==> src/rtl/seg_scan_ctrl_if.sv <==
// Purpose: user-side and pin-side signals of the 7-segment scan controller.
// Latency: none, wiring only.
// Backpressure: none; load is a single-cycle strobe with no ready.
interface seg_scan_ctrl_if #(
  parameter int N_DIGITS = 4
);
  logic [4*N_DIGITS-1:0] value;
  logic [N_DIGITS-1:0]   dp_mask;
  logic                  load;
  logic [N_DIGITS-1:0]   digit_en;
  logic [N_DIGITS-1:0]   dig;
  logic [7:0]            segments;
  logic                  frame_tick;

  modport master (
    output value, dp_mask, load, digit_en,
    input  dig, segments, frame_tick
  );

  modport slave (
    input  value, dp_mask, load, digit_en,
    output dig, segments, frame_tick
  );
endinterface

==> src/rtl/seg_scan_ctrl.sv <==
// Purpose: time-multiplexed N-digit common-anode 7-segment scanner with double-buffered hex value.
// Latency: dig/segments registered, one cycle behind cnt/idx; loads become visible after the next frame boundary.
// Backpressure: none; load is accepted every cycle and the last load before a frame boundary wins.
module seg_scan_ctrl #(
  parameter int N_DIGITS = 4,
  parameter int DIV      = 50000,
  parameter int BLANK    = 16
) (
  input  logic          clk,
  input  logic          rst,
  seg_scan_ctrl_if.slave bus
);

  localparam int CW = (DIV > 1) ? $clog2(DIV) : 1;
  localparam int IW = (N_DIGITS > 1) ? $clog2(N_DIGITS) : 1;

  typedef enum logic {
    ST_BLANK,
    ST_SHOW
  } slot_state_t;

  slot_state_t state, state_d;

  logic [CW-1:0] cnt, cnt_d;
  logic [IW-1:0] idx, idx_d;
  logic          slot_end;
  logic          frame_end;

  logic [N_DIGITS-1:0][3:0] shadow_val;
  logic [N_DIGITS-1:0][3:0] active_val;
  logic [N_DIGITS-1:0]      shadow_dp;
  logic [N_DIGITS-1:0]      active_dp;
  logic                     pending;

  logic [N_DIGITS-1:0] dig_q, dig_d;
  logic [7:0]          seg_q, seg_d;
  logic                tick_q;

  // Hex nibble to active-low {dp,g,f,e,d,c,b,a}; dp is left dark here.
  function automatic logic [7:0] hex2seg(input logic [3:0] h);
    case (h)
      4'h0:    return 8'hc0;
      4'h1:    return 8'hf9;
      4'h2:    return 8'ha4;
      4'h3:    return 8'hb0;
      4'h4:    return 8'h99;
      4'h5:    return 8'h92;
      4'h6:    return 8'h82;
      4'h7:    return 8'hf8;
      4'h8:    return 8'h80;
      4'h9:    return 8'h90;
      4'ha:    return 8'h88;
      4'hb:    return 8'h83;
      4'hc:    return 8'hc6;
      4'hd:    return 8'ha1;
      4'he:    return 8'h86;
      default: return 8'h8e;
    endcase
  endfunction

  assign slot_end  = (cnt == CW'(DIV - 1));
  assign frame_end = slot_end && (idx == IW'(N_DIGITS - 1));

  // Next scan position, slot phase and the pin values for the current position.
  always_comb begin
    cnt_d   = slot_end ? '0 : cnt + CW'(1);
    idx_d   = idx;
    if (slot_end) begin
      idx_d = (idx == IW'(N_DIGITS - 1)) ? '0 : idx + IW'(1);
    end
    state_d = (32'(cnt_d) < BLANK) ? ST_BLANK : ST_SHOW;

    dig_d = '1;
    seg_d = 8'hff;
    // digit_en is used live so a digit can be muted without waiting for a frame.
    if (state == ST_SHOW && bus.digit_en[idx]) begin
      dig_d = ~(N_DIGITS'(1) << idx);
      seg_d = hex2seg(active_val[idx]) & {~active_dp[idx], 7'h7f};
    end
  end

  // Scan counters and slot phase register.
  always_ff @(posedge clk) begin
    if (rst) begin
      cnt   <= '0;
      idx   <= '0;
      state <= (BLANK > 0) ? ST_BLANK : ST_SHOW;
    end else begin
      cnt   <= cnt_d;
      idx   <= idx_d;
      state <= state_d;
    end
  end

  // Shadow/active double buffer; active only ever changes at a frame boundary.
  always_ff @(posedge clk) begin
    if (rst) begin
      shadow_val <= '0;
      shadow_dp  <= '0;
      active_val <= '0;
      active_dp  <= '0;
      pending    <= 1'b0;
    end else if (frame_end && bus.load) begin
      // A load landing on the boundary itself bypasses the shadow wait.
      shadow_val <= bus.value;
      shadow_dp  <= bus.dp_mask;
      active_val <= bus.value;
      active_dp  <= bus.dp_mask;
      pending    <= 1'b0;
    end else if (frame_end && pending) begin
      active_val <= shadow_val;
      active_dp  <= shadow_dp;
      pending    <= 1'b0;
    end else if (bus.load) begin
      shadow_val <= bus.value;
      shadow_dp  <= bus.dp_mask;
      pending    <= 1'b1;
    end
  end

  // Registered pin drivers so a digit switch never shows two digits low together.
  always_ff @(posedge clk) begin
    if (rst) begin
      dig_q  <= '1;
      seg_q  <= 8'hff;
      tick_q <= 1'b0;
    end else begin
      dig_q  <= dig_d;
      seg_q  <= seg_d;
      tick_q <= frame_end;
    end
  end

  assign bus.dig        = dig_q;
  assign bus.segments   = seg_q;
  assign bus.frame_tick = tick_q;

endmodule
==> src/flat_wrapper.sv <==
// flat-port wrapper written by rule: the top's interface ports become plain ports
module seg_scan_ctrl_flat 
#(
  parameter int N_DIGITS = 4,
  parameter int DIV      = 50000,
  parameter int BLANK    = 16
)
  (clk, rst, bus_value, bus_dp_mask, bus_load, bus_digit_en, bus_dig, bus_segments, bus_frame_tick);
  seg_scan_ctrl_if #(.N_DIGITS(N_DIGITS)) bus_i ();
  input  logic clk;
  input  logic rst;
  input wire logic [$bits(bus_i.value)-1:0] bus_value;
  input wire logic [$bits(bus_i.dp_mask)-1:0] bus_dp_mask;
  input wire logic [$bits(bus_i.load)-1:0] bus_load;
  input wire logic [$bits(bus_i.digit_en)-1:0] bus_digit_en;
  output wire logic [$bits(bus_i.dig)-1:0] bus_dig;
  output wire logic [$bits(bus_i.segments)-1:0] bus_segments;
  output wire logic [$bits(bus_i.frame_tick)-1:0] bus_frame_tick;
  assign bus_i.value = bus_value;
  assign bus_i.dp_mask = bus_dp_mask;
  assign bus_i.load = bus_load;
  assign bus_i.digit_en = bus_digit_en;
  assign bus_dig = bus_i.dig;
  assign bus_segments = bus_i.segments;
  assign bus_frame_tick = bus_i.frame_tick;
  seg_scan_ctrl #(.N_DIGITS(N_DIGITS), .DIV(DIV), .BLANK(BLANK)) u_core (.clk(clk), .rst(rst), .bus(bus_i));
endmodule
==> config.mk <==
export PLATFORM = asap7
export DESIGN_NAME = seg_scan_ctrl_flat
export DESIGN_NICKNAME = d
export VERILOG_FILES = /design/src/rtl/seg_scan_ctrl_if.sv /design/src/rtl/seg_scan_ctrl.sv /design/src/flat_wrapper.sv
export SDC_FILE = /design/constraint.sdc
export NUM_CORES = 1
export LEC_CHECK = 0
export BUFFER_PORTS_ARGS = -buffer_cell BUFx4_ASAP7_75t_R
export CORE_MARGIN = 1
export CORE_UTILIZATION = 64
export CORNER = BC
export CTS_BUF_LIST = BUFx16f_ASAP7_75t_R
export DETAILED_ROUTE_END_ITERATION = 6
export PLACE_DENSITY_LB_ADDON = 0.08
export RECOVER_POWER = 25
export SLEW_MARGIN = 40
export SYNTH_ARGS = -nofsm -noshare
export SYNTH_HDL_FRONTEND = slang
export SYNTH_SLANG_ARGS = --single-unit
==> constraint.sdc <==
# times in ps, capacitances in fF
create_clock -name clk -period 390 [get_ports clk]
set_clock_uncertainty 5 [all_clocks]
set_input_delay 97.5 -clock clk [delete_from_list [all_inputs] [get_ports clk]]
set_output_delay 97.5 -clock clk [all_outputs]
set_load 1 [all_outputs]
==> reports/qor.csv, run 1 <==
stage,metric,value,unit
setup_path,Worst R2R End,u_core.active_val[3]$_SDFFE_PP0P_,
setup_path,Critical Path RT,417,ps
finish,Layout area overhead,15.4,%
clock_tree,root buffer cell,BUFx16f,
sta,crit path time final,290,ps
setup_path,startpoint types,flip-flop,
setup_path,crit end category,flip-flop,
drt,WL final,808,um
sta,Max Slew Vio Count,0,
placement,Placer Congestion,0.526,
hold_path,Min-Delay Path Class,reg2reg,
drt,Detail Route Antenna Nets,0,
die,IO Pins,40,
sta,Final Cycle Share,74.3,%
finish,number of diodes,0,
synth,"Top FF cell, synth",DFFHQNx1,
synth,post-synthesis register bit count,73,
setup_path,crit path DAT,316,ps
sta,Final Hold Viols,0,
power_and_ir_drop,cell leakage power,0.0389,uW
clock_tree,Max Root-Sink Buffers,2,
run_status,outcome,"finished, final reports clean",
synth,most area-hungry cell type in the Yosys netlist,DFFHQNx1,
die,Core ar.,79.9,um2
drt,via count,3332,
synth,post-synth cell types,33,
drt,DR iter-0 viols,140,
sta,worst-margin pin slew,147,ps
setup_path,FF-to-FF Start,u_core.cnt[11]$_SDFF_PP0_,
finish,final core utilization,75.0,%
sta,Slew headroom,54.2,%
setup_path,r2r worst-path depth,5,
drt,detailed-route DRC error count,0,
die,Die Wd,11.0,um
synth,post-synthesis instance area,51.9,um2
die,Starting Density,65.0,%
sta,setup tns final,0,ps
drt,DRT Pass-1 Iters,4,
drt,Vias/cell,6.86,
synth,Post-synth ARST share,0,%
synth,Syn Area/Cell,0.134,um2
clock_tree,clk sinks,73,
sta,setup ws final,100,ps
finish,share of cells above drive strength 1,26.7,%
setup_path,Worst R2R Setup Slack,100,ps
sta,Final setup viols,0,
die,Die Ht,11.0,um
clock_tree,Clock Pin Slew Worst Setup and Hold Paths,10,ps
sta,unrepaired setup endpoints after global routing,no,
setup_path,CP Class,reg2reg,
finish,Filler cells,417,
placement,HPWL Detailed,576,um
hold_path,hold depth,1,
flow_run,max_cap viols,0,
clock_tree,htree depth,3,
clock_tree,Worst-Skew Late Latency,37,ps
clock_tree,Post-CTS Setup Bufs,0,
clock_tree,PostCTS Resize Cnt,0,
power_and_ir_drop,power per cell area,12300,nW/um2
placement,DP Worst Slack,103,ps
global_routing,first-pass GRT wire length,1.41,mm
hold_path,hold worst-path end,u_core.active_val[14]$_SDFFE_PP0P_,
die,FP Rows,33,
global_routing,Tot GR Track Use,8.80,%
synth,Mapped Cells,387,
power_and_ir_drop,maximum VDD drop,4840,uV
sta,Max Fclk,3.45,GHz
clock_tree,TritonCTS clock tree,built,
power_and_ir_drop,Power Total,735,uW
placement,PortBufs,39,
synth,sequential cell area fraction in the yosys report,41.0,%
clock_tree,TritonCTS buffer count,9,
synth,Syn Nets,414,
global_routing,gr ovfl total,0,
global_routing,vias in the first global route,3169,
finish,nets,442,
synth,Yosys top cell area share,41.0,%
global_routing,largest net degree at the start of global routing,38,
drt,Routed WL per cell,1.66,um
die,die area,121,um2
clock_tree,hold_buf cts,0,
setup_path,crit-path max FO,23,
hold_path,Worst Hold Launch,u_core.active_val[14]$_SDFFE_PP0P_,
synth,top post-synthesis cells by area,"DFFHQNx1 (41%), NAND2x1 (6.6%), AOI211x1 (6.4%)",
synth,Yosys Warn Count,1,
-- cell families (layout without fill, tap and decap cells) --
family / after synthesis / in the layout / synth area share [%]
and+or+nand+nor: 150 / 150 / 26.6
AOI/OAI and AO/OA: 91 / 91 / 22.1
DFF: 73 / 73 / 41.0
buffers and inverters: 63 / 96 / 7.22
xor gates and xnor gates: 9 / 9 / 2.81
adders and majority gates: 1 / 1 / 0.253
-- critical path, stage by stage (launching register included) --
cell and delay (ps):
DFFHQNx1 55, AND4x1 27, AND4x1 28, AND5x2 54, NAND2x1 64, OA211x2 39
-- cells in the mapped netlist, drive strengths merged (7+ instances only) --
cell type / count
AND2: 7
AND3: 30
AO21: 9
AOI211: 19
BUF: 26
DFFHQN: 73
INV: 37
NAND2: 39
NOR2: 36
OA21: 8
OA211: 17
OAI21: 27
OR2: 8
OR3: 15
-- layout by cell type, fill, tap and decap left out, types with 11 or more instances in the layout --
cell      count
BUFx16f      11
DFFHQNx1     73
AND3x1       30
NAND2x1      39
OR3x1        13
NOR2x1       36
BUFx4        38
AOI211x1     19
OA211x2      17
OAI21x1      27
INVx1        37
-- per-stage QoR --
| step | std cells | cell area [um2] | hold slack [ps] |
|---|---|---|---|
| global placement | 470 | 56.0 | 35.4 |
| CTS | 486 | 59.9 | 35.9 |
| global route | 486 | 59.9 | 36.7 |
| finish | 486 | 59.9 | 35.6 |
| floorplan | 387 | 51.9 | 32.9 |
| detailed placement | 470 | 56.0 | 35.5 |
-- flip-flops by register name, indices dropped and copies added, names as in the netlist, 2 cells and up --
name / cells
u_core.active_val: 16
u_core.shadow_val: 16
u_core.shadow_dp: 4
u_core.bus.dig: 4
u_core.bus.segments: 8
u_core.idx: 2
u_core.active_dp: 4
u_core.cnt: 16
-- routing by layer --
| layer | GRT usage, % | vias to the layer above | wire length, um |
|---|---|---|---|
| M7 | 0 | - | 0 |
| M6 | 0 | 0 | 0 |
| M5 | 3.47 | 0 | 28 |
| M4 | 2.41 | 30 | 50 |
| M3 | 17.8 | 147 | 411 |
| M2 | 19.3 | 1785 | 317 |
| M1 | - | 1370 | - |
-- power breakdown --
group          internal, uW  total, uW  switching [uW]
sequential              291        295            4.21
combinational          18.7       43.2            24.4
clock                   262        397             135
total                   571        735             164
-- worst max path at each step --
stage	start	to	slack, ps
after detailed placement	u_core.cnt[11]$_SDFF_PP0_	u_core.active_val[15]$_SDFFE_PP0P_	103
after global placement	u_core.cnt[11]$_SDFF_PP0_	u_core.active_val[15]$_SDFFE_PP0P_	107
final	u_core.cnt[11]$_SDFF_PP0_	u_core.active_val[3]$_SDFFE_PP0P_	100
after floorplan	bus_load	u_core.active_val[14]$_SDFFE_PP0P_	135
after global routing	u_core.idx[0]$_SDFFE_PP0P_	u_core.bus.segments[3]$_SDFF_PP1_	94
after CTS	u_core.idx[0]$_SDFFE_PP0P_	u_core.bus.segments[3]$_SDFF_PP1_	106
-- cell type report --
type,count,area [um2],share of cell area (%)
tap,66,1.92,3.21
sequential,73,21.3,35.5
multi-input combinational,251,26.9,44.8
inverter,37,1.62,2.70
timing repair buffer,43,4.29,7.16
clock inverter,5,0.394,0.657
clock buffer,11,3.53,5.89
(Power assumes the default switching activity.)
==> inputs of run 2 (changes only) <==
CORE_UTILIZATION = 59   (was 64)
clock period = 270 ps   (was 390 ps; I/O delays follow)
==> run 2 against run 1 <==
Flip-flop and latch count is the same. Sequential share of layout area shrank 0.26 points. Clock power grew 41%. Final cell count grew 1.2%. Total power grew 43%. Non-clock buffer count grew 4. Setup slack lost 66 ps. Die area grew 6.9%. Wire length grew 1.6%. Register-to-register slack lost 66 ps. First-iteration DRC count grew 15%.
==> reports/qor.csv, run 2 (same netlist as run 1, synthesis figures left out) <==
stage,metric,value,unit,change
drt,via count,3311,,was 3332
setup_path,startpoint types,flip-flop,,unchanged
setup_path,CP Class,reg2reg,,unchanged
drt,Vias/cell,6.73,,was 6.86
clock_tree,TritonCTS clock tree,built,,unchanged
power_and_ir_drop,power per cell area,17400,nW/um2,was 12300 nW/um2
drt,detailed-route DRC error count,0,,unchanged
placement,Placed Cells,476,,was 470
sta,setup ws final,34.3,ps,was 100 ps
setup_path,crit end category,flip-flop,,unchanged
setup_path,slowest cell on the critical path,DFFHQNx1,,was NAND2x1
die,FP Rows,34,,was 33
clock_tree,Worst-Skew Late Latency,38,ps,was 37 ps
power_and_ir_drop,cell leakage power,0.0396,uW,was 0.0389 uW
clock_tree,hold_buf cts,0,,unchanged
hold_path,hold worst-path end,u_core.active_dp[3]$_SDFFE_PP0P_,,was u_core.active_val[14]$_SDFFE_PP0P_
setup_path,FF-to-FF Start,u_core.cnt[0]$_SDFF_PP0_,,was u_core.cnt[11]$_SDFF_PP0_
drt,Routed WL per cell,1.67,um,was 1.66 um
sta,worst-margin pin slew,152,ps,was 147 ps
clock_tree,Max Root-Sink Buffers,2,,unchanged
die,Core ar.,85.8,um2,was 79.9 um2
hold_path,Min-Delay Path Class,reg2reg,,unchanged
sta,Max Fclk,4.24,GHz,was 3.45 GHz
finish,nets,446,,was 442
clock_tree,htree depth,3,,unchanged
setup_path,crit path DAT,258,ps,was 316 ps
die,IO Pins,40,,unchanged
sta,Final Cycle Share,87.3,%,was 74.3%
finish,Filler cells,461,,was 417
flow_run,max_cap viols,0,,unchanged
placement,Placer Congestion,0.512,,was 0.526
clock_tree,TritonCTS buffer count,9,,unchanged
finish,number of diodes,0,,unchanged
drt,DR iter-0 viols,161,,was 140
die,Starting Density,60.5,%,was 65.0%
setup_path,Crit path largest cell delay,49,ps,was 64 ps
drt,Detail Route Antenna Nets,0,,unchanged
clock_tree,PostCTS Resize Cnt,0,,unchanged
finish,Top Registers,"u_core.active_val x16, u_core.cnt x16, u_core.shadow_val x16",,unchanged
finish,share of cells above drive strength 1,27.4,%,was 26.7%
finish,"commonest cells after routing, fill and taps aside","DFFHQNx1 (73), NAND2x1 (39), BUFx4 (38)",,unchanged
clock_tree,clk sinks,73,,unchanged
run_status,outcome,"finished, final reports clean",,unchanged
drt,DRT Pass-1 Iters,3,,was 4
die,Die Wd,11.4,um,was 11.0 um
global_routing,gr ovfl total,0,,unchanged
sta,crit path time final,236,ps,was 290 ps
finish,Layout area overhead,16.3,%,was 15.4%
setup_path,r2r worst-path depth,6,,was 5
setup_path,crit-path max FO,6,,was 23
sta,Slew headroom,52.4,%,was 54.2%
drt,WL final,821,um,was 808 um
sta,hold slack final,35.5,ps,was 35.6 ps
sta,unrepaired setup endpoints after global routing,no,,unchanged
power_and_ir_drop,combinational share of power,6.0,%,was 5.9%
global_routing,largest net degree at the start of global routing,39,,was 38
sta,setup tns final,0,ps,unchanged
clock_tree,root buffer cell,BUFx16f,,unchanged
power_and_ir_drop,Int Pwr,822,uW,was 571 uW
power_and_ir_drop,maximum VDD drop,9590,uV,was 4840 uV
hold_path,Worst Hold Launch,u_core.active_dp[3]$_SDFFE_PP0P_,,was u_core.active_val[14]$_SDFFE_PP0P_
setup_path,Critical Path RT,292,ps,was 417 ps
die,Die Ht,11.4,um,was 11.0 um
sta,Max Slew Vio Count,0,,unchanged
power_and_ir_drop,clock network power share,53.4,%,was 54.0%
clock_tree,Clock Pin Slew Worst Setup and Hold Paths,8,ps,was 10 ps
die,die area,129,um2,was 121 um2
power_and_ir_drop,NetSw,228,uW,was 164 uW
global_routing,Tot GR Track Use,8.38,%,was 8.80%
setup_path,crit-path cells,"OR5x1, OR3x2, OR2x6, OR3x1, XOR2x2, AND2x4",,"was AND4x1, AND4x1, AND5x2, NAND2x1, OA211x2"
sta,Final Hold Viols,0,,unchanged
global_routing,first-pass GRT wire length,1.38,mm,was 1.41 mm
power_and_ir_drop,share of power burned in registers,40.6,%,was 40.1%
finish,"most common cell after layout, fill and taps aside",DFFHQNx1,,unchanged
hold_path,hold depth,1,,unchanged
power_and_ir_drop,Switching Fraction,21.7,%,was 22.3%
setup_path,Worst R2R End,u_core.cnt[13]$_SDFF_PP0_,,was u_core.active_val[3]$_SDFFE_PP0P_
clock_tree,Post-CTS Setup Bufs,0,,unchanged
setup_path,Worst R2R Setup Slack,34,ps,was 100 ps
placement,PortBufs,39,,unchanged
global_routing,vias in the first global route,3178,,was 3169
sta,Final setup viols,0,,unchanged
placement,DP Worst Slack,33.8,ps,was 103 ps
finish,Non-Filler Instances,492,,was 486
placement,HPWL Detailed,583,um,was 576 um
-- run 2: cell types whose count changed in the layout (fill, tap and decap cells not counted), sizes merged --
| cell | change |
|---|---|
| BUF | +4 |
-- run 2: worst max path at each step --
stage	cells past startpoint	endpoint	slack [ps]	startpoint
6_report	6	u_core.cnt[13]$_SDFF_PP0_	34	u_core.cnt[0]$_SDFF_PP0_
5_1_grt	6	u_core.active_val[1]$_SDFFE_PP0P_	27	u_core.cnt[11]$_SDFF_PP0_
4_1_cts	6	u_core.cnt[13]$_SDFF_PP0_	35	u_core.cnt[0]$_SDFF_PP0_
3_5_place_dp	6	u_core.cnt[13]$_SDFF_PP0_	34	u_core.cnt[0]$_SDFF_PP0_
3_3_place_gp	6	u_core.cnt[13]$_SDFF_PP0_	36	u_core.cnt[0]$_SDFF_PP0_
2_1_floorplan	6	u_core.cnt[13]$_SDFF_PP0_	41	u_core.cnt[0]$_SDFF_PP0_
-- run 2: stage by stage --
stage          area [um2]  util (%)  total power (uW)
2_1_floorplan        51.9         -               482
3_3_place_gp         56.5      65.9               499
3_5_place_dp         56.5      65.9               500
4_1_cts              60.4      70.4              1050
5_1_grt              60.3      70.4              1070
6_report             60.3      70.4              1050
-- run 2: cell type report --
class                      instances  area (um2)  area share (%)
multi-input combinational        251        26.9            44.5
clock buffer                      11        3.53            5.85
sequential                        73        21.3            35.3
clock inverter                     5       0.306           0.507
tap                               68        1.98            3.29
inverter                          37        1.62            2.68
timing repair buffer              47        4.75            7.88
-- run 2: critical path: cells and delay by family (launching register included) --
kind,cells,cell delay [ps]
simple gates,5,144
flops,1,49
xor+xnor,1,26
-- run 2: power groups by stage --
stage          sequential, uW  combinational, uW  clock (uW)
2_1_floorplan             436               46.1           0
3_5_place_dp              437               62.9           0
3_3_place_gp              436               62.4           0
6_report                  427               62.9         561
4_1_cts                   427               63.1         564
5_1_grt                   427               65.7         577
-- run 2: layer usage --
layer,up-vias,wire (um),GRT usage [%]
M1,1378,-,-
M2,1761,324,18.9
M3,147,397,16.1
M4,25,71,3.16
M5,0,27,2.88
M6,0,0,0
M7,-,0,0
==> inputs of run 3 (changes only) <==
CTS_BUF_LIST = not set   (was BUFx16f_ASAP7_75t_R)
==> run 3 against run 2 <==
Flip-flop and latch count is the same. Die area is the same. Total power shrank 21%. Count of clock-buffer cells in the layout grew 4. First-iteration DRC count shrank 12%. Register-to-register slack lost 3 ps. Largest power group is now registers. Final cell count is the same. Combinational power is essentially flat. Critical path depth grew 1. Sequential share of layout area grew 1.0 points. Fmax shrank 2.0%.
==> reports/qor.csv, run 3 (same netlist as run 1, synthesis figures left out) <==
stage,metric,value,unit,change
hold_path,Min-Delay Path Class,in2reg,,was reg2reg
finish,number of diodes,0,,unchanged
finish,Post-Layout Inst Area,58.6,um2,was 60.3 um2
die,Starting Density,60.5,%,unchanged
finish,Layout area overhead,13.0,%,was 16.3%
global_routing,gr ovfl total,0,,unchanged
drt,DR iter-0 viols,141,,was 161
clock_tree,htree depth,3,,unchanged
drt,Detail Route Antenna Nets,0,,unchanged
setup_path,Worst Setup EP,u_core.active_val[0]$_SDFFE_PP0P_,,was u_core.cnt[13]$_SDFF_PP0_
clock_tree,hold_buf cts,0,,unchanged
drt,via count,3273,,was 3311
setup_path,crit-path max FO,38,,was 6
clock_tree,TritonCTS clock tree,built,,unchanged
setup_path,r2r worst-path depth,6,,unchanged
finish,"commonest cells after routing, fill and taps aside","DFFHQNx1 (73), NAND2x1 (39), BUFx4 (38)",,unchanged
power_and_ir_drop,power per cell area,14200,nW/um2,was 17400 nW/um2
placement,placed cell area,56.5,um2,unchanged
placement,Placer Congestion,0.512,,unchanged
setup_path,CP Launch Point,bus_load,,was u_core.cnt[0]$_SDFF_PP0_
clock_tree,Post-CTS Setup Bufs,0,,unchanged
die,die area,129,um2,unchanged
power_and_ir_drop,maximum VDD drop,4820,uV,was 9590 uV
finish,Top Registers,"u_core.active_val x16, u_core.cnt x16, u_core.shadow_val x16",,unchanged
placement,Placed Cells,476,,unchanged
flow_run,max_cap viols,0,,unchanged
sta,worst-margin pin slew,174,ps,was 152 ps
drt,M4 routed WL,60,um,was 71 um
drt,WL final,810,um,was 821 um
finish,share of cells above drive strength 1,27.4,%,unchanged
drt,M3 routed WL,385,um,was 397 um
clock_tree,Worst-Skew Late Latency,47,ps,was 38 ps
sta,Max Slew Vio Count,0,,unchanged
sta,Final setup viols,0,,unchanged
setup_path,Worst R2R End,u_core.active_dp[3]$_SDFFE_PP0P_,,was u_core.cnt[13]$_SDFF_PP0_
die,Core ar.,85.8,um2,unchanged
clock_tree,root buffer cell,BUFx2,,was BUFx16f
drt,Vias/cell,6.65,,was 6.73
sta,unrepaired setup endpoints after global routing,no,,unchanged
finish,Non-Filler Instances,492,,unchanged
clock_tree,TritonCTS buffer count,9,,unchanged
setup_path,crit path DAT,268,ps,was 258 ps
drt,DRT Pass-1 Iters,3,,unchanged
drt,wl on M2,335,um,was 324 um
setup_path,Critical Path RT,298,ps,was 292 ps
power_and_ir_drop,cell leakage power,0.0376,uW,was 0.0396 uW
finish,"most common cell after layout, fill and taps aside",DFFHQNx1,,unchanged
placement,HPWL Detailed,583,um,unchanged
die,FP Rows,34,,unchanged
die,Die Wd,11.4,um,unchanged
die,Die Ht,11.4,um,unchanged
clock_tree,PostCTS Resize Cnt,0,,unchanged
setup_path,CP Class,in2reg,,was reg2reg
finish,nets,446,,unchanged
global_routing,first-pass GRT wire length,1.35,mm,was 1.38 mm
clock_tree,Clock Pin Slew Worst Setup and Hold Paths,26,ps,was 8 ps
sta,Final Cycle Share,89.1,%,was 87.3%
global_routing,largest net degree at the start of global routing,39,,unchanged
global_routing,vias in the first global route,3171,,was 3178
sta,setup tns final,0,ps,unchanged
setup_path,startpoint types,primary input,,was flip-flop
sta,hold slack final,29.0,ps,was 35.5 ps
setup_path,crit end category,flip-flop,,unchanged
sta,Final Hold Viols,0,,unchanged
sta,Max Fclk,4.16,GHz,was 4.24 GHz
clock_tree,clk sinks,73,,unchanged
clock_tree,Max Root-Sink Buffers,2,,unchanged
hold_path,hold depth,2,,was 1
finish,Filler cells,482,,was 461
setup_path,Worst R2R Setup Slack,31,ps,was 34 ps
setup_path,FF-to-FF Start,u_core.cnt[11]$_SDFF_PP0_,,was u_core.cnt[0]$_SDFF_PP0_
sta,crit path time final,241,ps,was 236 ps
placement,PortBufs,39,,unchanged
drt,Routed WL per cell,1.65,um,was 1.67 um
sta,Slew headroom,45.5,%,was 52.4%
finish,final core utilization,68.3,%,was 70.4%
die,IO Pins,40,,unchanged
global_routing,Tot GR Track Use,8.21,%,was 8.38%
run_status,outcome,"finished, final reports clean",,unchanged
drt,detailed-route DRC error count,0,,unchanged
-- run 3: cell count changes in the layout (fill, tap and decap cells not counted), sizes merged --
cell  previous run  this run
INV             42        38
BUF             58        62
-- run 3: stage by stage --
stage                     power (uW)  worst slack, ps
after floorplan                  482             40.8
after detailed placement         500             33.8
after global placement           499             36.3
final                            829             29.4
after global routing             848             24.6
after CTS                        832             33.7
-- run 3: power by group --
| part | leakage [uW] | switching [uW] | internal, uW |
|---|---|---|---|
| Combinational | 0.0243 | 35.4 | 27.8 |
| Clock | 0.00184 | 150 | 196 |
| Sequential | 0.0114 | 6.13 | 414 |
-- run 3: how the worst min path moves through the flow --
stage,startpoint,to,slack (ps)
floorplan,u_core.active_val[8]$_SDFFE_PP0P_,u_core.active_val[8]$_SDFFE_PP0P_,33
global placement,u_core.active_val[14]$_SDFFE_PP0P_,u_core.active_val[14]$_SDFFE_PP0P_,36
detailed placement,u_core.active_dp[2]$_SDFFE_PP0P_,u_core.active_dp[2]$_SDFFE_PP0P_,35
CTS,bus_load,u_core.shadow_val[15]$_SDFFE_PP0P_,28
global route,bus_load,u_core.shadow_val[15]$_SDFFE_PP0P_,26
finish,bus_load,u_core.shadow_val[15]$_SDFFE_PP0P_,29
-- run 3: critical path, stage by stage --
cell and delay [ps]:
BUFx4 20, INVx1 13, BUFx2 57, NAND2x1 36, OAI21x1 18, AND3x1 20, AOI211x1 10
-- run 3: final cells by class --
type                            count  area [um2]  area share [%]
Multi-Input combinational cell    251        26.9            45.8
Inverter                           37        1.62            2.76
Tap cell                           68        1.98            3.38
Sequential cell                    73        21.3            36.3
Clock buffer                       15        2.11            3.61
Timing Repair Buffer               47        4.68            7.99
Clock inverter                      1      0.0729           0.124
-- run 3: metal layers --
metal	share of wire (%)	GRT usage [%]	vias up
M3	48	15.6	120
M6	0	0	0
M5	3.6	3.01	0
M1	-	-	1378
M7	0	0	-
M2	41	18.5	1744
M4	7.4	3.26	31
